Note: the PDK is modified. The flow below ran on ASAP7 with modified .lib files, in which the cells' delays, pin capacitances and power were randomly rescaled. The results are therefore not those of the original ASAP7. The other PDK files (.lef, .gds, wire RC) are unchanged.

===== src/rtl/fpga_reset_boot_sequencer.sv =====
// fpga_reset_boot_sequencer
// Reset and boot sequencer for the FPGA HEEPerator platform. Waits for the
// clock wizard to lock, holds the SoC in reset for RST_HOLD_CYCLES, latches
// the boot straps at release and captures the program exit code.
// Optional feature macro: RST_DEBOUNCE_EN (button debounce filter).
module fpga_reset_boot_sequencer #(
   parameter int unsigned RST_HOLD_CYCLES      = 32,
   parameter int unsigned DEBOUNCE_CYCLES      = 16,
   parameter int unsigned CLK_LED_COUNT_LENGTH = 27
) (
   input  logic        clk_i,
   input  logic        rst_i,
   input  logic        rst_btn_i,
   input  logic        pll_locked_i,
   input  logic        boot_select_i,
   input  logic        execute_from_flash_i,
   input  logic        exit_valid_i,
   input  logic [31:0] exit_value_i,
   output logic        soc_rst_no,
   output logic        boot_select_o,
   output logic        execute_from_flash_o,
   output logic        exit_done_o,
   output logic [31:0] exit_value_o,
   output logic [2:0]  state_o,
   output logic        rst_led_o,
   output logic        clk_led_o,
   output logic        exit_led_o
);

   localparam int unsigned HoldCntW = $clog2(RST_HOLD_CYCLES + 1);
   localparam logic [CLK_LED_COUNT_LENGTH-1:0] LedOne = 1;

   typedef enum logic [2:0] {
      WAIT_LOCK = 3'd1,
      HOLD      = 3'd2,
      RUN       = 3'd3,
      DONE      = 3'd4
   } state_e;

   // Reject parameter values that would make the sequencer meaningless.
   if (RST_HOLD_CYCLES < 1) begin : gen_bad_hold
      $error("RST_HOLD_CYCLES must be at least 1");
   end
   if (DEBOUNCE_CYCLES < 1) begin : gen_bad_debounce
      $error("DEBOUNCE_CYCLES must be at least 1");
   end

   logic [1:0] btnSync_q;
   logic [1:0] lockSync_q;
   logic [1:0] bootSync_q;
   logic [1:0] flashSync_q;

   logic btnFilt;
   logic btnPrev_q;
   logic btnEvent;
   logic lockSync;

   state_e state_q, state_d;
   logic [HoldCntW-1:0] holdCnt_q, holdCnt_d;
   logic bootLatch_q, bootLatch_d;
   logic flashLatch_q, flashLatch_d;
   logic exitDone_q, exitDone_d;
   logic [31:0] exitValue_q, exitValue_d;
   logic socRstN_q, socRstN_d;
   logic [CLK_LED_COUNT_LENGTH-1:0] ledCnt_q;

   // Two-flop synchronisers for every asynchronous board-level input.
   always_ff @(posedge clk_i or posedge rst_i) begin
      if (rst_i) begin
         btnSync_q   <= '0;
         lockSync_q  <= '0;
         bootSync_q  <= '0;
         flashSync_q <= '0;
      end else begin
         btnSync_q   <= {btnSync_q[0], rst_btn_i};
         lockSync_q  <= {lockSync_q[0], pll_locked_i};
         bootSync_q  <= {bootSync_q[0], boot_select_i};
         flashSync_q <= {flashSync_q[0], execute_from_flash_i};
      end
   end

   assign lockSync = lockSync_q[1];

`ifdef RST_DEBOUNCE_EN
   localparam int unsigned DebCntW = $clog2(DEBOUNCE_CYCLES + 1);

   logic [DebCntW-1:0] debCnt_q, debCnt_d;
   logic btnLevel_q, btnLevel_d;

   // Accept a new button level only after it has been stable long enough;
   // any return to the current level restarts the count.
   always_comb begin
      debCnt_d   = '0;
      btnLevel_d = btnLevel_q;
      if (btnSync_q[1] != btnLevel_q) begin
         if (debCnt_q == DebCntW'(DEBOUNCE_CYCLES - 1)) begin
            btnLevel_d = btnSync_q[1];
            debCnt_d   = '0;
         end else begin
            debCnt_d = debCnt_q + DebCntW'(1);
         end
      end
   end

   // Debounce counter and filtered button level registers.
   always_ff @(posedge clk_i or posedge rst_i) begin
      if (rst_i) begin
         debCnt_q   <= '0;
         btnLevel_q <= 1'b0;
      end else begin
         debCnt_q   <= debCnt_d;
         btnLevel_q <= btnLevel_d;
      end
   end

   assign btnFilt = btnLevel_q;
`else
   assign btnFilt = btnSync_q[1];
`endif

   // Remember the previous filtered level so a press yields a single pulse.
   always_ff @(posedge clk_i or posedge rst_i) begin
      if (rst_i) begin
         btnPrev_q <= 1'b0;
      end else begin
         btnPrev_q <= btnFilt;
      end
   end

   assign btnEvent = btnFilt & ~btnPrev_q;

   // Next-state logic: lock loss beats a button restart, which beats exit capture.
   always_comb begin
      state_d      = state_q;
      holdCnt_d    = holdCnt_q;
      bootLatch_d  = bootLatch_q;
      flashLatch_d = flashLatch_q;
      exitDone_d   = exitDone_q;
      exitValue_d  = exitValue_q;

      case (state_q)
         WAIT_LOCK: begin
            if (lockSync) begin
               state_d     = HOLD;
               holdCnt_d   = '0;
               exitDone_d  = 1'b0;
               exitValue_d = '0;
            end
         end
         HOLD, RUN, DONE: begin
            if (!lockSync) begin
               state_d = WAIT_LOCK;
            end else if (btnEvent) begin
               state_d     = HOLD;
               holdCnt_d   = '0;
               exitDone_d  = 1'b0;
               exitValue_d = '0;
            end else begin
               case (state_q)
                  HOLD: begin
                     if (holdCnt_q == HoldCntW'(RST_HOLD_CYCLES - 1)) begin
                        state_d      = RUN;
                        bootLatch_d  = bootSync_q[1];
                        flashLatch_d = flashSync_q[1];
                     end else begin
                        holdCnt_d = holdCnt_q + HoldCntW'(1);
                     end
                  end
                  RUN: begin
                     if (exit_valid_i) begin
                        state_d     = DONE;
                        exitDone_d  = 1'b1;
                        exitValue_d = exit_value_i;
                     end
                  end
                  default: begin
                     state_d = state_q;
                  end
               endcase
            end
         end
         default: begin
            state_d = WAIT_LOCK;
         end
      endcase

      socRstN_d = (state_d == RUN) || (state_d == DONE);
   end

   // Sequencer state, latched straps, exit capture and the registered SoC reset.
   always_ff @(posedge clk_i or posedge rst_i) begin
      if (rst_i) begin
         state_q      <= WAIT_LOCK;
         holdCnt_q    <= '0;
         bootLatch_q  <= 1'b0;
         flashLatch_q <= 1'b0;
         exitDone_q   <= 1'b0;
         exitValue_q  <= '0;
         socRstN_q    <= 1'b0;
      end else begin
         state_q      <= state_d;
         holdCnt_q    <= holdCnt_d;
         bootLatch_q  <= bootLatch_d;
         flashLatch_q <= flashLatch_d;
         exitDone_q   <= exitDone_d;
         exitValue_q  <= exitValue_d;
         socRstN_q    <= socRstN_d;
      end
   end

   // Free-running blink counter; only the global reset clears it.
   always_ff @(posedge clk_i or posedge rst_i) begin
      if (rst_i) begin
         ledCnt_q <= '0;
      end else begin
         ledCnt_q <= ledCnt_q + LedOne;
      end
   end

   assign soc_rst_no           = socRstN_q;
   assign rst_led_o            = socRstN_q;
   assign boot_select_o        = bootLatch_q;
   assign execute_from_flash_o = flashLatch_q;
   assign exit_done_o          = exitDone_q;
   assign exit_value_o         = exitValue_q;
   assign state_o              = state_q;
   assign clk_led_o            = ledCnt_q[CLK_LED_COUNT_LENGTH-1];

   // A clean exit lights the LED solid, a failing exit makes it blink.
   always_comb begin
      exit_led_o = 1'b0;
      if (state_q == DONE) begin
         exit_led_o = (exitValue_q == 32'd0) ? 1'b1 : clk_led_o;
      end
   end

endmodule


===== config.mk =====
export PLATFORM = asap7
export DESIGN_NAME = fpga_reset_boot_sequencer
export DESIGN_NICKNAME = d
export VERILOG_FILES = /design/src/rtl/fpga_reset_boot_sequencer.sv
export SDC_FILE = /design/constraint.sdc
export NUM_CORES = 1
export LEC_CHECK = 0
export BC_NLDM_LIB_FILES = /design/modified/asap7sc7p5t_AO_RVT_FF_nldm_211120.lib /design/modified/asap7sc7p5t_INVBUF_RVT_FF_nldm_220122.lib /design/modified/asap7sc7p5t_OA_RVT_FF_nldm_211120.lib /design/modified/asap7sc7p5t_SIMPLE_RVT_FF_nldm_211120.lib /design/modified/asap7sc7p5t_SEQ_RVT_FF_nldm_220123.lib
export BUFFER_PORTS_ARGS = -buffer_cell BUFx2_ASAP7_75t_R
export CORE_ASPECT_RATIO = 0.8
export CORE_UTILIZATION = 45
export CORNER = BC
export DETAILED_ROUTE_END_ITERATION = 8
export PLACE_DENSITY = 0.77
export SYNTH_ARGS = -nofsm -noshare
export SYNTH_HDL_FRONTEND = slang
export SYNTH_SLANG_ARGS = --single-unit

===== constraint.sdc =====
# times in ps, capacitances in fF
create_clock -name clk_i -period 430 [get_ports clk_i]
set_input_delay 64.5 -clock clk_i [delete_from_list [all_inputs] [get_ports clk_i]]
set_output_delay 64.5 -clock clk_i [all_outputs]
set_load 0.5 [all_outputs]

===== asap7_excerpts/config.mk =====
# Some lines of asap7/config.mk
# The design's config.mk overrides what is set with ?=.
export DONT_USE_CELLS          = *x1p*_ASAP7* *xp*_ASAP7*
export DONT_USE_CELLS          += SDF* ICG*
export PLACE_DENSITY ?= 0.60
export MIN_ROUTING_LAYER       ?= M2
export MIN_CLK_ROUTING_LAYER   ?= M4
export MAX_ROUTING_LAYER       ?= M7

===== asap7_excerpts/tech.lef =====
# Some lines of asap7/lef/asap7_tech_1x_201209.lef
LAYER M1
  TYPE ROUTING ;
  DIRECTION VERTICAL ;
  PITCH 0.036 ;
  WIDTH 0.018 ;
END M1
LAYER M2
  TYPE ROUTING ;
  DIRECTION HORIZONTAL ;
  WIDTH 0.018 ;
  PITCH 0.045 0.036 ;
END M2
LAYER M3
  TYPE ROUTING ;
  DIRECTION VERTICAL ;
  PITCH 0.036 ;
  WIDTH 0.018 ;
END M3
LAYER M4
  TYPE ROUTING ;
  DIRECTION HORIZONTAL ;
  PITCH 0.048 ;
  WIDTH 0.024 ;
END M4
LAYER M5
  TYPE ROUTING ;
  DIRECTION VERTICAL ;
  PITCH 0.048 ;
  WIDTH 0.024 ;
END M5
LAYER M6
  TYPE ROUTING ;
  DIRECTION HORIZONTAL ;
  PITCH 0.064 ;
  WIDTH 0.032 ;
END M6
LAYER M7
  TYPE ROUTING ;
  DIRECTION VERTICAL ;
  PITCH 0.064 ;
  WIDTH 0.032 ;
  TYPE ROUTING ;
  DIRECTION VERTICAL ;
END M7
# Some lines of asap7/lef/asap7sc7p5t_28_R_1x_220121a.lef
SITE asap7sc7p5t
  CLASS CORE ;
  SIZE 0.054 BY 0.270 ;
END asap7sc7p5t

===== asap7_excerpts/setRC.tcl =====
# Some lines of asap7/setRC.tcl
# kohm/um and fF/um, for estimates until the routed wires are extracted.
set_layer_rc -layer M2 -resistance 4.62311E-02 -capacitance 1.84542E-01
set_layer_rc -layer M3 -resistance 3.63251E-02 -capacitance 1.53955E-01
set_layer_rc -layer M4 -resistance 2.03083E-02 -capacitance 1.89434E-01
set_layer_rc -layer M5 -resistance 1.93005E-02 -capacitance 1.71593E-01
set_layer_rc -layer M6 -resistance 1.18619E-02 -capacitance 1.76146E-01
set_layer_rc -layer M7 -resistance 1.25311E-02 -capacitance 1.47030E-01
set_wire_rc -signal -resistance 3.23151E-02 -capacitance 1.73323E-01
set_wire_rc -clock -resistance 5.13971E-02 -capacitance 1.44549E-01

===== asap7_excerpts/modified/cells.lib =====
/* modified .lib (not the original values) */
/* An excerpt, not the whole library; the values are the modified ones that the flow read. Cells:
   for some kinds of gate, the type with the most instances after synthesis of the first run. Some
   cells of the worst setup path after synthesis of the first run are included. Some of that path's
   arcs have their delay table, with only the index points near the path's slews and loads. The
   other tables are samples, cut to their first index points. All files have the units and
   conditions of the first. Everything else is left out. */
/* /design/modified/asap7sc7p5t_AO_RVT_FF_nldm_211120.lib (modified) */
library (asap7sc7p5t_AO_RVT_FF_nldm_211120) {
  delay_model : table_lookup;
  capacitive_load_unit (1,ff);
  leakage_power_unit : "1pW";
  time_unit : "1ps";
  voltage_unit : "1V";
  nom_voltage : 0.77;
  lu_table_template (delay_template_7x7_x1) {
    variable_1 : input_net_transition;
    variable_2 : total_output_net_capacitance;
  }
  cell (AO21x1_ASAP7_75t_R) {
    area : 0.08748;
    leakage_power () {
      value : 113.181;
    }
    pin (Y) {
      direction : output;
      function : "(A1 * A2) + (B)";
      timing () {
        related_pin : "A1";
        timing_sense : positive_unate;
        timing_type : combinational;
        cell_rise (delay_template_7x7_x1) {
          index_1 ("5, 10");
          index_2 ("0.72, 1.44, 2.88");
          values ( \
            "17.843, 21.1346, 27.0305", \
            "19.1135, 22.4105, 28.2985" \
          );
        }
      }
    }
    pin (A1) {
      direction : input;
      capacitance : 0.638608;
    }
    pin (A2) {
      direction : input;
      capacitance : 0.653198;
    }
    pin (B) {
      direction : input;
      capacitance : 0.653497;
    }
  }
}
/* /design/modified/asap7sc7p5t_INVBUF_RVT_FF_nldm_220122.lib (modified) */
library (asap7sc7p5t_INVBUF_RVT_FF_nldm_211120) {
  lu_table_template (delay_template_7x7_x1) {
    variable_1 : input_net_transition;
    variable_2 : total_output_net_capacitance;
  }
  cell (BUFx2_ASAP7_75t_R) {
    area : 0.0729;
    leakage_power () {
      value : 127.859;
    }
    pin (Y) {
      direction : output;
      function : "A";
    }
    pin (A) {
      direction : input;
      capacitance : 0.582812;
    }
  }
  cell (BUFx6f_ASAP7_75t_R) {
    area : 0.1458;
    pin (Y) {
      direction : output;
      function : "A";
      timing () {
        related_pin : "A";
        timing_sense : positive_unate;
        timing_type : combinational;
        cell_fall (delay_template_7x7_x1) {
          index_1 ("10, 20");
          index_2 ("2.88, 5.76, 11.52");
          values ( \
            "11.7613, 13.186, 15.6156", \
            "14.4677, 15.9145, 18.2996" \
          );
        }
      }
    }
    pin (A) {
      direction : input;
      capacitance : 1.34649;
    }
  }
  cell (INVx1_ASAP7_75t_R) {
    area : 0.04374;
    leakage_power () {
      value : 47.2935;
    }
    pin (Y) {
      direction : output;
      function : "!A";
      timing () {
        related_pin : "A";
        timing_sense : negative_unate;
        timing_type : combinational;
        cell_rise (delay_template_7x7_x1) {
          index_1 ("5, 10");
          index_2 ("0.72, 1.44");
          values ( \
            "5.3025, 7.31871", \
            "6.81146, 9.03558" \
          );
        }
      }
    }
    pin (A) {
      direction : input;
      capacitance : 0.752088;
    }
  }
}
/* /design/modified/asap7sc7p5t_OA_RVT_FF_nldm_211120.lib (modified) */
library (asap7sc7p5t_OA_RVT_FF_nldm_211120) {
  lu_table_template (delay_template_7x7_x1) {
    variable_1 : input_net_transition;
    variable_2 : total_output_net_capacitance;
  }
  power_lut_template (power_template_7x7_x1) {
    variable_1 : input_transition_time;
    variable_2 : total_output_net_capacitance;
  }
  cell (OAI21x1_ASAP7_75t_R) {
    area : 0.11664;
    leakage_power () {
      value : 106.227;
    }
    pin (Y) {
      direction : output;
      function : "(!A1 * !A2) + (!B)";
      timing () {
        related_pin : "A1";
        timing_sense : negative_unate;
        timing_type : combinational;
        cell_rise (delay_template_7x7_x1) {
          index_1 ("5, 10");
          index_2 ("0.72, 1.44");
          values ( \
            "12.656, 15.8365", \
            "15.155, 18.2856" \
          );
        }
      }
      internal_power () {
        related_pin : "B";
        when : "(!A1 * A2)";
        rise_power (power_template_7x7_x1) {
          index_1 ("5, 10, 20");
          index_2 ("0.72, 1.44, 2.88");
          values ( \
            "0.291415, 0.29705, 0.304887", \
            "0.284664, 0.288064, 0.295249", \
            "0.284745, 0.287325, 0.290014" \
          );
        }
      }
    }
    pin (A1) {
      direction : input;
      capacitance : 1.4127;
    }
    pin (A2) {
      direction : input;
      capacitance : 1.22997;
    }
    pin (B) {
      direction : input;
      capacitance : 1.57193;
    }
  }
}
/* /design/modified/asap7sc7p5t_SIMPLE_RVT_FF_nldm_211120.lib (modified) */
library (asap7sc7p5t_SIMPLE_RVT_FF_nldm_250407) {
  lu_table_template (delay_template_7x7) {
    variable_1 : input_net_transition;
    variable_2 : total_output_net_capacitance;
  }
  power_lut_template (power_template_7x7) {
    variable_1 : input_transition_time;
    variable_2 : total_output_net_capacitance;
  }
  cell (AND2x2_ASAP7_75t_R) {
    area : 0.08748;
    cell_leakage_power : 137.084;
    leakage_power () {
      value : 137.084;
    }
    pin (Y) {
      direction : output;
      function : "(A * B)";
      timing () {
        related_pin : "A";
        timing_sense : positive_unate;
        timing_type : combinational;
        cell_rise (delay_template_7x7) {
          index_1 ("5, 10");
          index_2 ("1.44, 2.88, 5.76");
          values ( \
            "13.6336, 15.9681, 19.9951", \
            "14.5436, 16.8759, 20.8976" \
          );
        }
      }
    }
    pin (A) {
      direction : input;
      capacitance : 0.582493;
    }
    pin (B) {
      direction : input;
      capacitance : 0.594321;
    }
  }
  cell (NAND2x1_ASAP7_75t_R) {
    area : 0.08748;
    cell_leakage_power : 89.0878;
    leakage_power () {
      value : 89.0878;
    }
    pin (Y) {
      direction : output;
      function : "(!A) + (!B)";
      timing () {
        related_pin : "A";
        timing_sense : negative_unate;
        timing_type : combinational;
        cell_rise (delay_template_7x7) {
          index_1 ("5, 10, 20");
          index_2 ("0.72, 1.44, 2.88");
          values ( \
            "11.3998, 14.3431, 20.0645", \
            "13.8092, 16.7701, 22.5304", \
            "18.0726, 21.5956, 27.5831" \
          );
        }
      }
    }
    pin (A) {
      direction : input;
      capacitance : 0.981872;
    }
    pin (B) {
      direction : input;
      capacitance : 0.9833;
    }
  }
  cell (NOR2x1_ASAP7_75t_R) {
    area : 0.08748;
    cell_leakage_power : 35.3221;
    leakage_power () {
      value : 35.3221;
    }
    pin (Y) {
      direction : output;
      function : "(!A * !B)";
      timing () {
        related_pin : "A";
        timing_sense : negative_unate;
        timing_type : combinational;
        cell_rise (delay_template_7x7) {
          index_1 ("5, 10");
          index_2 ("0.72, 1.44, 2.88");
          values ( \
            "9.88478, 12.6369, 18.0196", \
            "11.6603, 14.5002, 19.9099" \
          );
        }
      }
    }
    pin (A) {
      direction : input;
      capacitance : 1.12212;
    }
    pin (B) {
      direction : input;
      capacitance : 1.13732;
    }
  }
  cell (OR2x2_ASAP7_75t_R) {
    area : 0.08748;
    pin (Y) {
      direction : output;
      function : "(A) + (B)";
      timing () {
        related_pin : "B";
        timing_sense : positive_unate;
        timing_type : combinational;
        cell_fall (delay_template_7x7) {
          index_1 ("10, 20");
          index_2 ("1.44, 2.88");
          values ( \
            "21.7903, 24.8058", \
            "25.5162, 28.5148" \
          );
        }
      }
    }
    pin (A) {
      direction : input;
      capacitance : 0.556895;
    }
    pin (B) {
      direction : input;
      capacitance : 0.554881;
    }
  }
  cell (OR3x1_ASAP7_75t_R) {
    area : 0.08748;
    pin (Y) {
      direction : output;
      function : "(A) + (B) + (C)";
      timing () {
        related_pin : "A";
        timing_sense : positive_unate;
        timing_type : combinational;
        cell_fall (delay_template_7x7) {
          index_1 ("20, 40, 80");
          index_2 ("0.72, 1.44");
          values ( \
            "27.1572, 30.297", \
            "32.6358, 35.8822", \
            "40.7818, 44.0938" \
          );
        }
      }
    }
    pin (A) {
      direction : input;
      capacitance : 0.634084;
    }
    pin (B) {
      direction : input;
      capacitance : 0.594791;
    }
    pin (C) {
      direction : input;
      capacitance : 0.62688;
    }
  }
  cell (OR4x1_ASAP7_75t_R) {
    area : 0.10206;
    cell_leakage_power : 78.5336;
    leakage_power () {
      value : 78.5336;
    }
    pin (Y) {
      direction : output;
      function : "(A) + (B) + (C) + (D)";
      timing () {
        related_pin : "D";
        timing_sense : positive_unate;
        timing_type : combinational;
        cell_fall (delay_template_7x7) {
          index_1 ("5, 10");
          index_2 ("0.72, 1.44, 2.88");
          values ( \
            "31.3372, 34.8768, 40.6664", \
            "32.3151, 35.852, 41.6355" \
          );
        }
      }
      internal_power () {
        related_pin : "D";
        rise_power (power_template_7x7) {
          index_1 ("5, 10");
          index_2 ("0.72, 1.44");
          values ( \
            "0.302919, 0.312782", \
            "0.300296, 0.310321" \
          );
        }
      }
    }
    pin (A) {
      direction : input;
      capacitance : 0.637222;
    }
    pin (B) {
      direction : input;
      capacitance : 0.595236;
    }
    pin (C) {
      direction : input;
      capacitance : 0.593964;
    }
    pin (D) {
      direction : input;
      capacitance : 0.61153;
    }
  }
  cell (OR5x1_ASAP7_75t_R) {
    area : 0.11664;
    pin (Y) {
      direction : output;
      function : "(A) + (B) + (C) + (D) + (E)";
      timing () {
        related_pin : "A";
        timing_sense : positive_unate;
        timing_type : combinational;
        cell_fall (delay_template_7x7) {
          index_1 ("40, 80");
          index_2 ("1.44, 2.88, 5.76");
          values ( \
            "44.9729, 51.3193, 61.7696", \
            "54.0858, 60.4759, 71.1105" \
          );
        }
      }
    }
    pin (A) {
      direction : input;
      capacitance : 0.55032;
    }
    pin (B) {
      direction : input;
      capacitance : 0.506804;
    }
    pin (C) {
      direction : input;
      capacitance : 0.50486;
    }
    pin (D) {
      direction : input;
      capacitance : 0.505254;
    }
    pin (E) {
      direction : input;
      capacitance : 0.5448;
    }
  }
  cell (TIEHIx1_ASAP7_75t_R) {
    area : 0.04374;
    cell_leakage_power : 0.761064;
    leakage_power () {
      value : 0.761064;
    }
    pin (H) {
      direction : output;
      function : "1";
    }
  }
  cell (XOR2x2_ASAP7_75t_R) {
    area : 0.16038;
    cell_leakage_power : 227.117;
    leakage_power () {
      value : 227.117;
    }
    pin (Y) {
      direction : output;
      function : "(A * !B) + (!A * B)";
      timing () {
        related_pin : "B";
        timing_sense : non_unate;
        timing_type : combinational;
        cell_rise (delay_template_7x7) {
          index_1 ("5, 10");
          index_2 ("1.44, 2.88, 5.76");
          values ( \
            "33.2588, 36.9243, 43.1969", \
            "35.5489, 39.2249, 45.4817" \
          );
        }
      }
    }
    pin (A) {
      direction : input;
      capacitance : 1.01574;
    }
    pin (B) {
      direction : input;
      capacitance : 1.10337;
    }
  }
}
/* /design/modified/asap7sc7p5t_SEQ_RVT_FF_nldm_220123.lib (modified) */
library (asap7sc7p5t_SEQ_RVT_FF_nldm_220123) {
  lu_table_template (delay_template_7x7) {
    variable_1 : input_net_transition;
    variable_2 : total_output_net_capacitance;
  }
  power_lut_template (passive_power_template_7x1) {
    variable_1 : input_transition_time;
  }
  cell (DFFASRHQNx1_ASAP7_75t_R) {
    area : 0.37908;
    leakage_power () {
      value : 295.54;
    }
    pin (QN) {
      direction : output;
      function : "IQN";
      timing () {
        related_pin : "CLK";
        timing_sense : non_unate;
        timing_type : rising_edge;
        cell_fall (delay_template_7x7) {
          index_1 ("5, 10, 20");
          index_2 ("2.88, 5.76");
          values ( \
            "73.8754, 89.096", \
            "76.3053, 91.5213", \
            "80.7366, 95.9534" \
          );
        }
      }
    }
    pin (CLK) {
      direction : input;
      capacitance : 0.679255;
      internal_power () {
        when : "(!D * !RESETN * !SETN * !QN)";
        rise_power (passive_power_template_7x1) {
          index_1 ("5, 10, 20");
          values ( \
            "0.20739, 0.204389, 0.201483" \
          );
        }
      }
    }
    pin (D) {
      direction : input;
      capacitance : 0.841629;
    }
    pin (RESETN) {
      direction : input;
      capacitance : 1.08393;
    }
    pin (SETN) {
      direction : input;
      capacitance : 1.57202;
    }
    ff (IQN,IQNN) {
      clear : "!SETN";
      clocked_on : "CLK";
      next_state : "!D";
      preset : "!RESETN";
    }
  }
}

(results with the modified .lib)
# Use of the excerpt's cells after synthesis of the first run
# synth_cells_by_type
cell	n	total_area_um2
INVx1	85	3.718
DFFASRHQNx1	81	30.705
OAI21x1	38	4.432
OR4x1	37	3.776
XOR2x2	19	3.047
OR3x1	16	1.400
AND2x2	11	0.962
BUFx2	10	0.729
OR2x2	9	0.787
AO21x1	7	0.612
NAND2x1	6	0.525
OR5x1	5	0.583
NOR2x1	3	0.262
BUFx6f	1	0.146
TIEHIx1	1	0.044
other types (18)	40	4.534
total	369	56.264

# Cell delays on the worst setup path before layout of the first run
# No wires, ideal clock.
# synth_path_start
kind	reg-to-reg
launch_clock_arrival_ps	0.0
# synth_arcs
cell	pins	edge_in_out	input_slew_ps	fanout	load_fF	cell_delay_ps	t_out_ps
DFFASRHQNx1	CLK to QN	rise to fall	0.0	5	4.43	79.6	79.6
OR5x1	A to Y	fall to fall	54.0	4	3.59	57.1	136.8
OR3x1	A to Y	fall to fall	32.6	1	1.34	33.4	170.1
BUFx6f	A to Y	fall to fall	15.0	10	7.97	15.5	185.6
OR4x1	D to Y	fall to fall	9.1	2	1.65	36.5	222.1
OR2x2	B to Y	fall to fall	19.1	1	1.10	24.5	246.6
XOR2x2	B to Y	fall to rise	9.6	1	0.84	33.8	280.4
# synth_capture
arrival_time_ps	280.4
t_required_ps	406.3
path_slack_ps	125.9

(results with the modified .lib)
==> impl_metrics.json, run 1 <==
{
  "status": "completed",
  "synth_xor_xnor_area_share_pct": 5.73,
  "die_area_um2": 174,
  "synth_area_um2": 56.3,
  "antenna_cells": 0,
  "hold_path_class": "in2reg",
  "via_per_inst": 6.31,
  "p_total_mw": 0.472,
  "setup_viol": 0,
  "die_x_um": 14.5,
  "start_util_pct": 46.4,
  "via_count": 3831,
  "dp_hpwl_um": 787,
  "final-hold-violation-count": 0,
  "drcViolationCount": 0,
  "grt_pass1_vias": 3535,
  "yosys_warnings": 1,
  "period_minus_slack_ps": 337,
  "seq_area_frac_synth_pct": 54.6,
  "ir_worst_vdd_mv": 3.34,
  "slew-limit-headroom_pct": 53.3,
  "clk_pin_slew_ps": 20,
  "final_common_cell": "INVx1",
  "critPathLaunchType": "flip-flop",
  "gp_congestion": 0.551,
  "clk_latency_ps": 43,
  "finalCritPeriodShare_pct": 78.3,
  "crit_chain": "OR5x1 -> OR3x1 -> OR3x1 -> OR2x2 -> XOR2x2",
  "antenna_left": 0,
  "syn_inst": 369,
  "cts-root-buf": "BUFx4",
  "core-area_um2": 121,
  "port-buffer-count": 80,
  "layout_common_cells": "84 x INVx1, 81 x DFFASRHQNx1, 81 x TIEHIx1",
  "boundaryPins": 81,
  "synth_simple_gate_area_share_pct": 17.8,
  "cts_resized": 0,
  "dr.pass1.iters": 4,
  "synth_compound_area_share_pct": 12.8,
  "cts.sinks": 81,
  "clock_skew_ps": 3.15,
  "grt_overflow": 0,
  "dr_wl_m4_um": 123,
  "synth_cell_types": 33,
  "grt_max_degree": 59,
  "synth_area_per_cell_um2": 0.152,
  "wl_per_cell_um": 1.73,
  "leakage_nw": 43.8,
  "grt_pass1_wl_mm": 1.72,
  "synth_comb_area_leader": "simple AND/OR/NAND/NOR gates",
  "cap_violations": 0,
  "synth-seq-cells": 81,
  "cts_made_buffers": 9,
  "drv_slew": 0,
  "path_common_cell": "OR3x1",
  "cp_top_family": "simple AND/OR/NAND/NOR gates",
  "slowest_delay_ps": 93,
  "cts_setup_buffers": 0,
  "crit_path_top_delay_cell": "DFFASRHQNx1",
  "worst_slew_pin_slew_ps": 150,
  "cts_max_path_buffers": 2,
  "finalSetupTns_ps": 0,
  "cp-end-kind": "flip-flop",
  "fmaxAchievable_mhz": 2970,
  "m2Wirelength_um": 403,
  "nets": 569,
  "critPathBufInv": 0,
  "wl_mm": 1.05,
  "drive_above_1_share_pct": 29.2,
  "die_h_um": 12.0,
  "synthAdderAreaFrac_pct": 0,
  "rsz0062_at_grt": "no",
  "worstSetupPathType": "reg2reg",
  "crit_arrival_ps": 360,
  "critPathMaxFanout": 10,
  "cp.required_ps": 454,
  "cts_tree": "done",
  "p_per_area_nw_per_um2": 6780,
  "m3WireLength_um": 482,
  "placementRows": 36,
  "grt_usage_pct": 7.54,
  "cts.htree.levels": 3,
  "drtIter0Drc": 125,
  "syn_to_final_growth_pct": 23.7,
  "top_layer": "M5",
  "ctsHoldBuffers": 0
}
[cells in the mapped netlist]
cell         count  share of area, %
AND2x2          11               1.7
AND3x1           3              0.47
AND4x1           5              0.91
AND5x1           5               1.0
AO211x2          1              0.41
AO21x1           7               1.1
AO221x1          1              0.26
AO22x1           3              0.70
AO32x1           1              0.21
AOI211x1         1              0.31
AOI21x1          1              0.21
BUFx2           10               1.3
BUFx3            4              0.62
BUFx6f           1              0.26
DFFASRHQNx1     81                55
INVx1           85               6.6
INVx2            2              0.21
NAND2x1          6              0.93
NOR2x1           3              0.47
NOR2x2           1              0.26
OA211x2          2              0.41
OA21x2           6               1.1
OA22x2           1              0.26
OAI21x1         38               7.9
OR2x2            9               1.4
OR3x1           16               2.5
OR3x2            1              0.18
OR4x1           37               6.7
OR4x2            1              0.21
OR5x1            5               1.0
TIEHIx1          1             0.078
XNOR2x1          1              0.31
XOR2x2          19               5.4
[area by class of cell]
| class | count | area (um^2) |
|---|---|---|
| multi-input combinational | 185 | 20.5 |
| inverter | 87 | 3.85 |
| tie | 81 | 3.54 |
| sequential | 81 | 30.7 |
| clock buffer | 14 | 2.35 |
| clock inverter | 2 | 0.204 |
| tap | 72 | 2.10 |
| fill | 617 | 51.7 |
| timing repair buffer | 85 | 6.39 |
[power by group]
part	switching, mW	total, mW	internal (mW)	leakage (nW)
Sequential	0.0124	0.129	0.116	13.1
Combinational	0.0698	0.100	0.0303	27.4
Clock	0.124	0.243	0.119	3.35
Total	0.206	0.472	0.266	43.8
[final timing paths]
check | start | endpoint | slack [ps] | cells after the start
worst max-delay path | ledCnt_q[0] | ledCnt_q[22] | 93 | 5
worst min-delay path | rst_btn_i | btnSync_q[0] | 8 | 1
worst max register to register | ledCnt_q[0] | ledCnt_q[22] | 93 | 5
worst min register to register | lockSync_q[0] | lockSync_q[1] | 46 | 1
max in group asynchronous | rst_i | holdCnt_q[4] | 309 | 3
min in group asynchronous | rst_i | ledCnt_q[1] | 19 | 2
[through the flow]
step	cells	instance area, um^2	worst slack, ps	utilization [%]	hold slack [ps]
2_1_floorplan	449	59.8	39.4	-	48.3
6_report	607	69.6	93.2	57.4	8.38
5_1_grt	607	69.6	90.0	57.4	5.67
3_3_place_gp	591	67.0	104	55.3	48.4
3_5_place_dp	591	67.0	99.5	55.3	48.6
4_1_cts	607	69.6	95.1	57.4	7.70
[flip-flops by register name, indices dropped and copies added, names as in the netlist, 2 cells and up]
register,cells
holdCnt_q,6
flashSync_q,2
lockSync_q,2
exit_value_o,32
ledCnt_q,27
bootSync_q,2
state_o,3
btnSync_q,2
[routing by layer]
metal / GRT usage (%) / up-vias
M6: 0 / 0
M3: 13.8 / 261
M1: - / 1458
M5: 2.52 / 0
M2: 18.1 / 2062
M4: 3.02 / 50
M7: 0 / -
[cell families after synthesis]
| family | Yosys count |
|---|---|
| DFF | 81 |
| other | 1 |
| buffers and inverters | 102 |
| AOI/OAI and AO/OA | 62 |
| xor gates and xnor gates | 20 |
| and+or+nand+nor | 103 |
Note: power is estimated with default switching activity, not from simulation.
==> inputs of run 2 (changes only) <==
ABC_AREA = 1   (was default)
PLACE_DENSITY = 0.76   (was 0.77)
clock period = 326 ps   (was 430 ps; I/O delays follow)
(results with the modified .lib)
==> impl_metrics.json, run 2 <==
{
  "status": "completed",
  "worst_slew_pin_slew_ps": 147,
  "synth_top_area_cell": "DFFASRHQNx1",
  "cts_setup_buffers": 0,
  "drtIter0Drc": 110,
  "antenna_cells": 0,
  "die_x_um": 15.8,
  "nets": 667,
  "port-buffer-count": 80,
  "crit_chain": "INVx3 -> AND2x4 -> NOR2x1 -> AOI21x1 -> BUFx24 -> AOI21x1 -> NOR2x2",
  "slew-limit-headroom_pct": 54.1,
  "wl_per_cell_um": 1.59,
  "die_area_um2": 205,
  "wl_mm": 1.13,
  "clk_latency_ps": 43,
  "boundaryPins": 81,
  "syn_inst": 462,
  "grt_usage_pct": 7.16,
  "via_count": 4298,
  "final-hold-violation-count": 0,
  "grt_pass1_wl_mm": 1.90,
  "die_h_um": 13.0,
  "grt_max_degree": 78,
  "dr.pass1.iters": 3,
  "grt_overflow": 0,
  "largest_reg_flops": 32,
  "r2r.worst_path.cells": 7,
  "synth_cell_types": 26,
  "synth_area_leaders": "DFFASRHQNx1 45%, AOI21x1 7.9%, AND3x1 7.7%",
  "cts.sinks": 81,
  "ir_worst_vdd_mv": 6.12,
  "slowest_delay_ps": 93,
  "leakage_nw": 56.6,
  "rsz0062_at_grt": "no",
  "cts-root-buf": "BUFx4",
  "gp_congestion": 0.541,
  "drive_above_1_share_pct": 32.9,
  "yosys_warnings": 1,
  "via_per_inst": 6.04,
  "hold_path_class": "in2reg",
  "cts.htree.levels": 3,
  "dp_hpwl_um": 873,
  "final_cell_area_um2": 81.4,
  "cap_violations": 0,
  "cts_made_buffers": 9,
  "finalCritPeriodShare_pct": 94.7,
  "path_common_cell": "AOI21x1",
  "cp.required_ps": 348,
  "cts_max_path_buffers": 2,
  "cts_resized": 0,
  "clock_skew_ps": 2.75,
  "antenna_left": 0,
  "ys_async_sr_fraction_pct": 100,
  "seq_area_frac_synth_pct": 45.1,
  "cp-end-kind": "flip-flop",
  "fmaxAchievable_mhz": 3240,
  "finalSetupTns_ps": 0,
  "synth.cells.most_frequent": "81 x DFFASRHQNx1, 69 x INVx1, 60 x AND3x1",
  "drv_slew": 0,
  "clk_pin_slew_ps": 20,
  "critPathMaxFanout": 77,
  "setup_viol": 0,
  "period_minus_slack_ps": 309,
  "drcViolationCount": 0,
  "syn_to_final_growth_pct": 19.5,
  "whs_path_depth": 2,
  "worstSetupPathType": "reg2reg",
  "p_per_area_nw_per_um2": 18800,
  "synth_top_area_share_pct": 45.1,
  "core-area_um2": 148,
  "synth_most_common_cell": "DFFASRHQNx1",
  "synth-seq-cells": 81,
  "synth_area_per_cell_um2": 0.147,
  "placementRows": 40,
  "ys.flop_type": "DFFASRHQNx1",
  "crit_arrival_ps": 331,
  "crit_path_top_delay_cell": "DFFASRHQNx1",
  "critPathLaunchType": "flip-flop",
  "grt_pass1_vias": 4265,
  "synth_area_um2": 68.1,
  "final_common_cell": "BUFx2",
  "start_util_pct": 46.0,
  "layout_common_cells": "85 x BUFx2, 81 x DFFASRHQNx1, 81 x TIEHIx1",
  "place_area_um2": 78.9,
  "cts_tree": "done",
  "fin_hold_ws_ps": 3.01
}
## run 2: changes by cell type after synthesis, moves of 6 or more
cell / previous run / this run
AND2x2: 11 / 19
AND3x1: 3 / 60
AND3x4: 0 / 6
AND4x1: 5 / 15
AOI21x1: 1 / 46
INVx1: 85 / 69
NAND2x1: 6 / 41
NOR2x1: 3 / 24
NOR2x2: 1 / 35
OAI21x1: 38 / 3
OR2x2: 9 / 1
OR3x1: 16 / 0
OR4x1: 37 / 0
## run 2: final cells by class
cell class	instances	area, um^2
clock buffers	12	1.82
clock inverters	3	0.306
multi-input cells	285	31.6
inverters	75	3.43
flip-flops and latches	81	30.7
repair buffers	95	7.71
tie cells	81	3.54
well taps	80	2.33
fillers	756	66.7
## run 2: stage by stage
step | setup slack, ps | instances | utilization (%) | total power, mW
floorplan | 52.9 | 542 | - | 1.12
detailed placement | 44.3 | 692 | 53.3 | 1.25
CTS | 40.6 | 711 | 54.9 | 1.54
finish | 17.1 | 712 | 55.0 | 1.53
global placement | 49.3 | 692 | 53.3 | 1.23
global route | 22.7 | 712 | 55.0 | 1.60
## run 2: critical path: cells and delay by family (launching register included)
family	cells	cell delay, ps
and+or+nand+nor	3	46
buffers and inverters	2	47
DFF	1	93
AOI/OAI and AO/OA	2	62
## run 2: worst paths after layout
check,endpoint,start,slack [ps]
max,exit_value_o[5],state_o[1],17
min,lockSync_q[0],pll_locked_i,3
max reg2reg,exit_value_o[5],state_o[1],17
min reg2reg,lockSync_q[1],lockSync_q[0],48
max in group asynchronous,state_o[0],rst_i,228
min in group asynchronous,exit_value_o[1],rst_i,10
## run 2: cell families (layout without fill, tap and decap cells)
group / count (synthesis) / after routing / share of synthesized area [%]
buffers and inverters: 95 / 185 / 8.50
other: 1 / 81 / 0.0642
xor gates and xnor gates: 27 / 27 / 6.36
DFF: 81 / 81 / 45.1
and+or+nand+nor: 205 / 205 / 31.1
AOI/OAI and AO/OA: 53 / 53 / 8.93
## run 2: what timing repair did
| action | in CTS | in global routing |
|---|---|---|
| endpoints found under the hold margin | 4 | 1 |
| endpoints found under the setup margin | 0 | 0 |
| hold buffers | 4 | 1 |
## run 2: routing by layer
layer	wire, um	track usage (%)	vias to the layer above
M3	594	15.2	207
M7	0	0	-
M4	94	2.65	66
M6	0	0	0
M5	43	2.05	0
M1	-	-	1694
M2	400	15.1	2331
## run 2: report_power, final
part	total (mW)	internal (mW)	switching, mW
registers	0.362	0.288	0.0740
logic	0.880	0.294	0.586
clock network	0.289	0.122	0.166
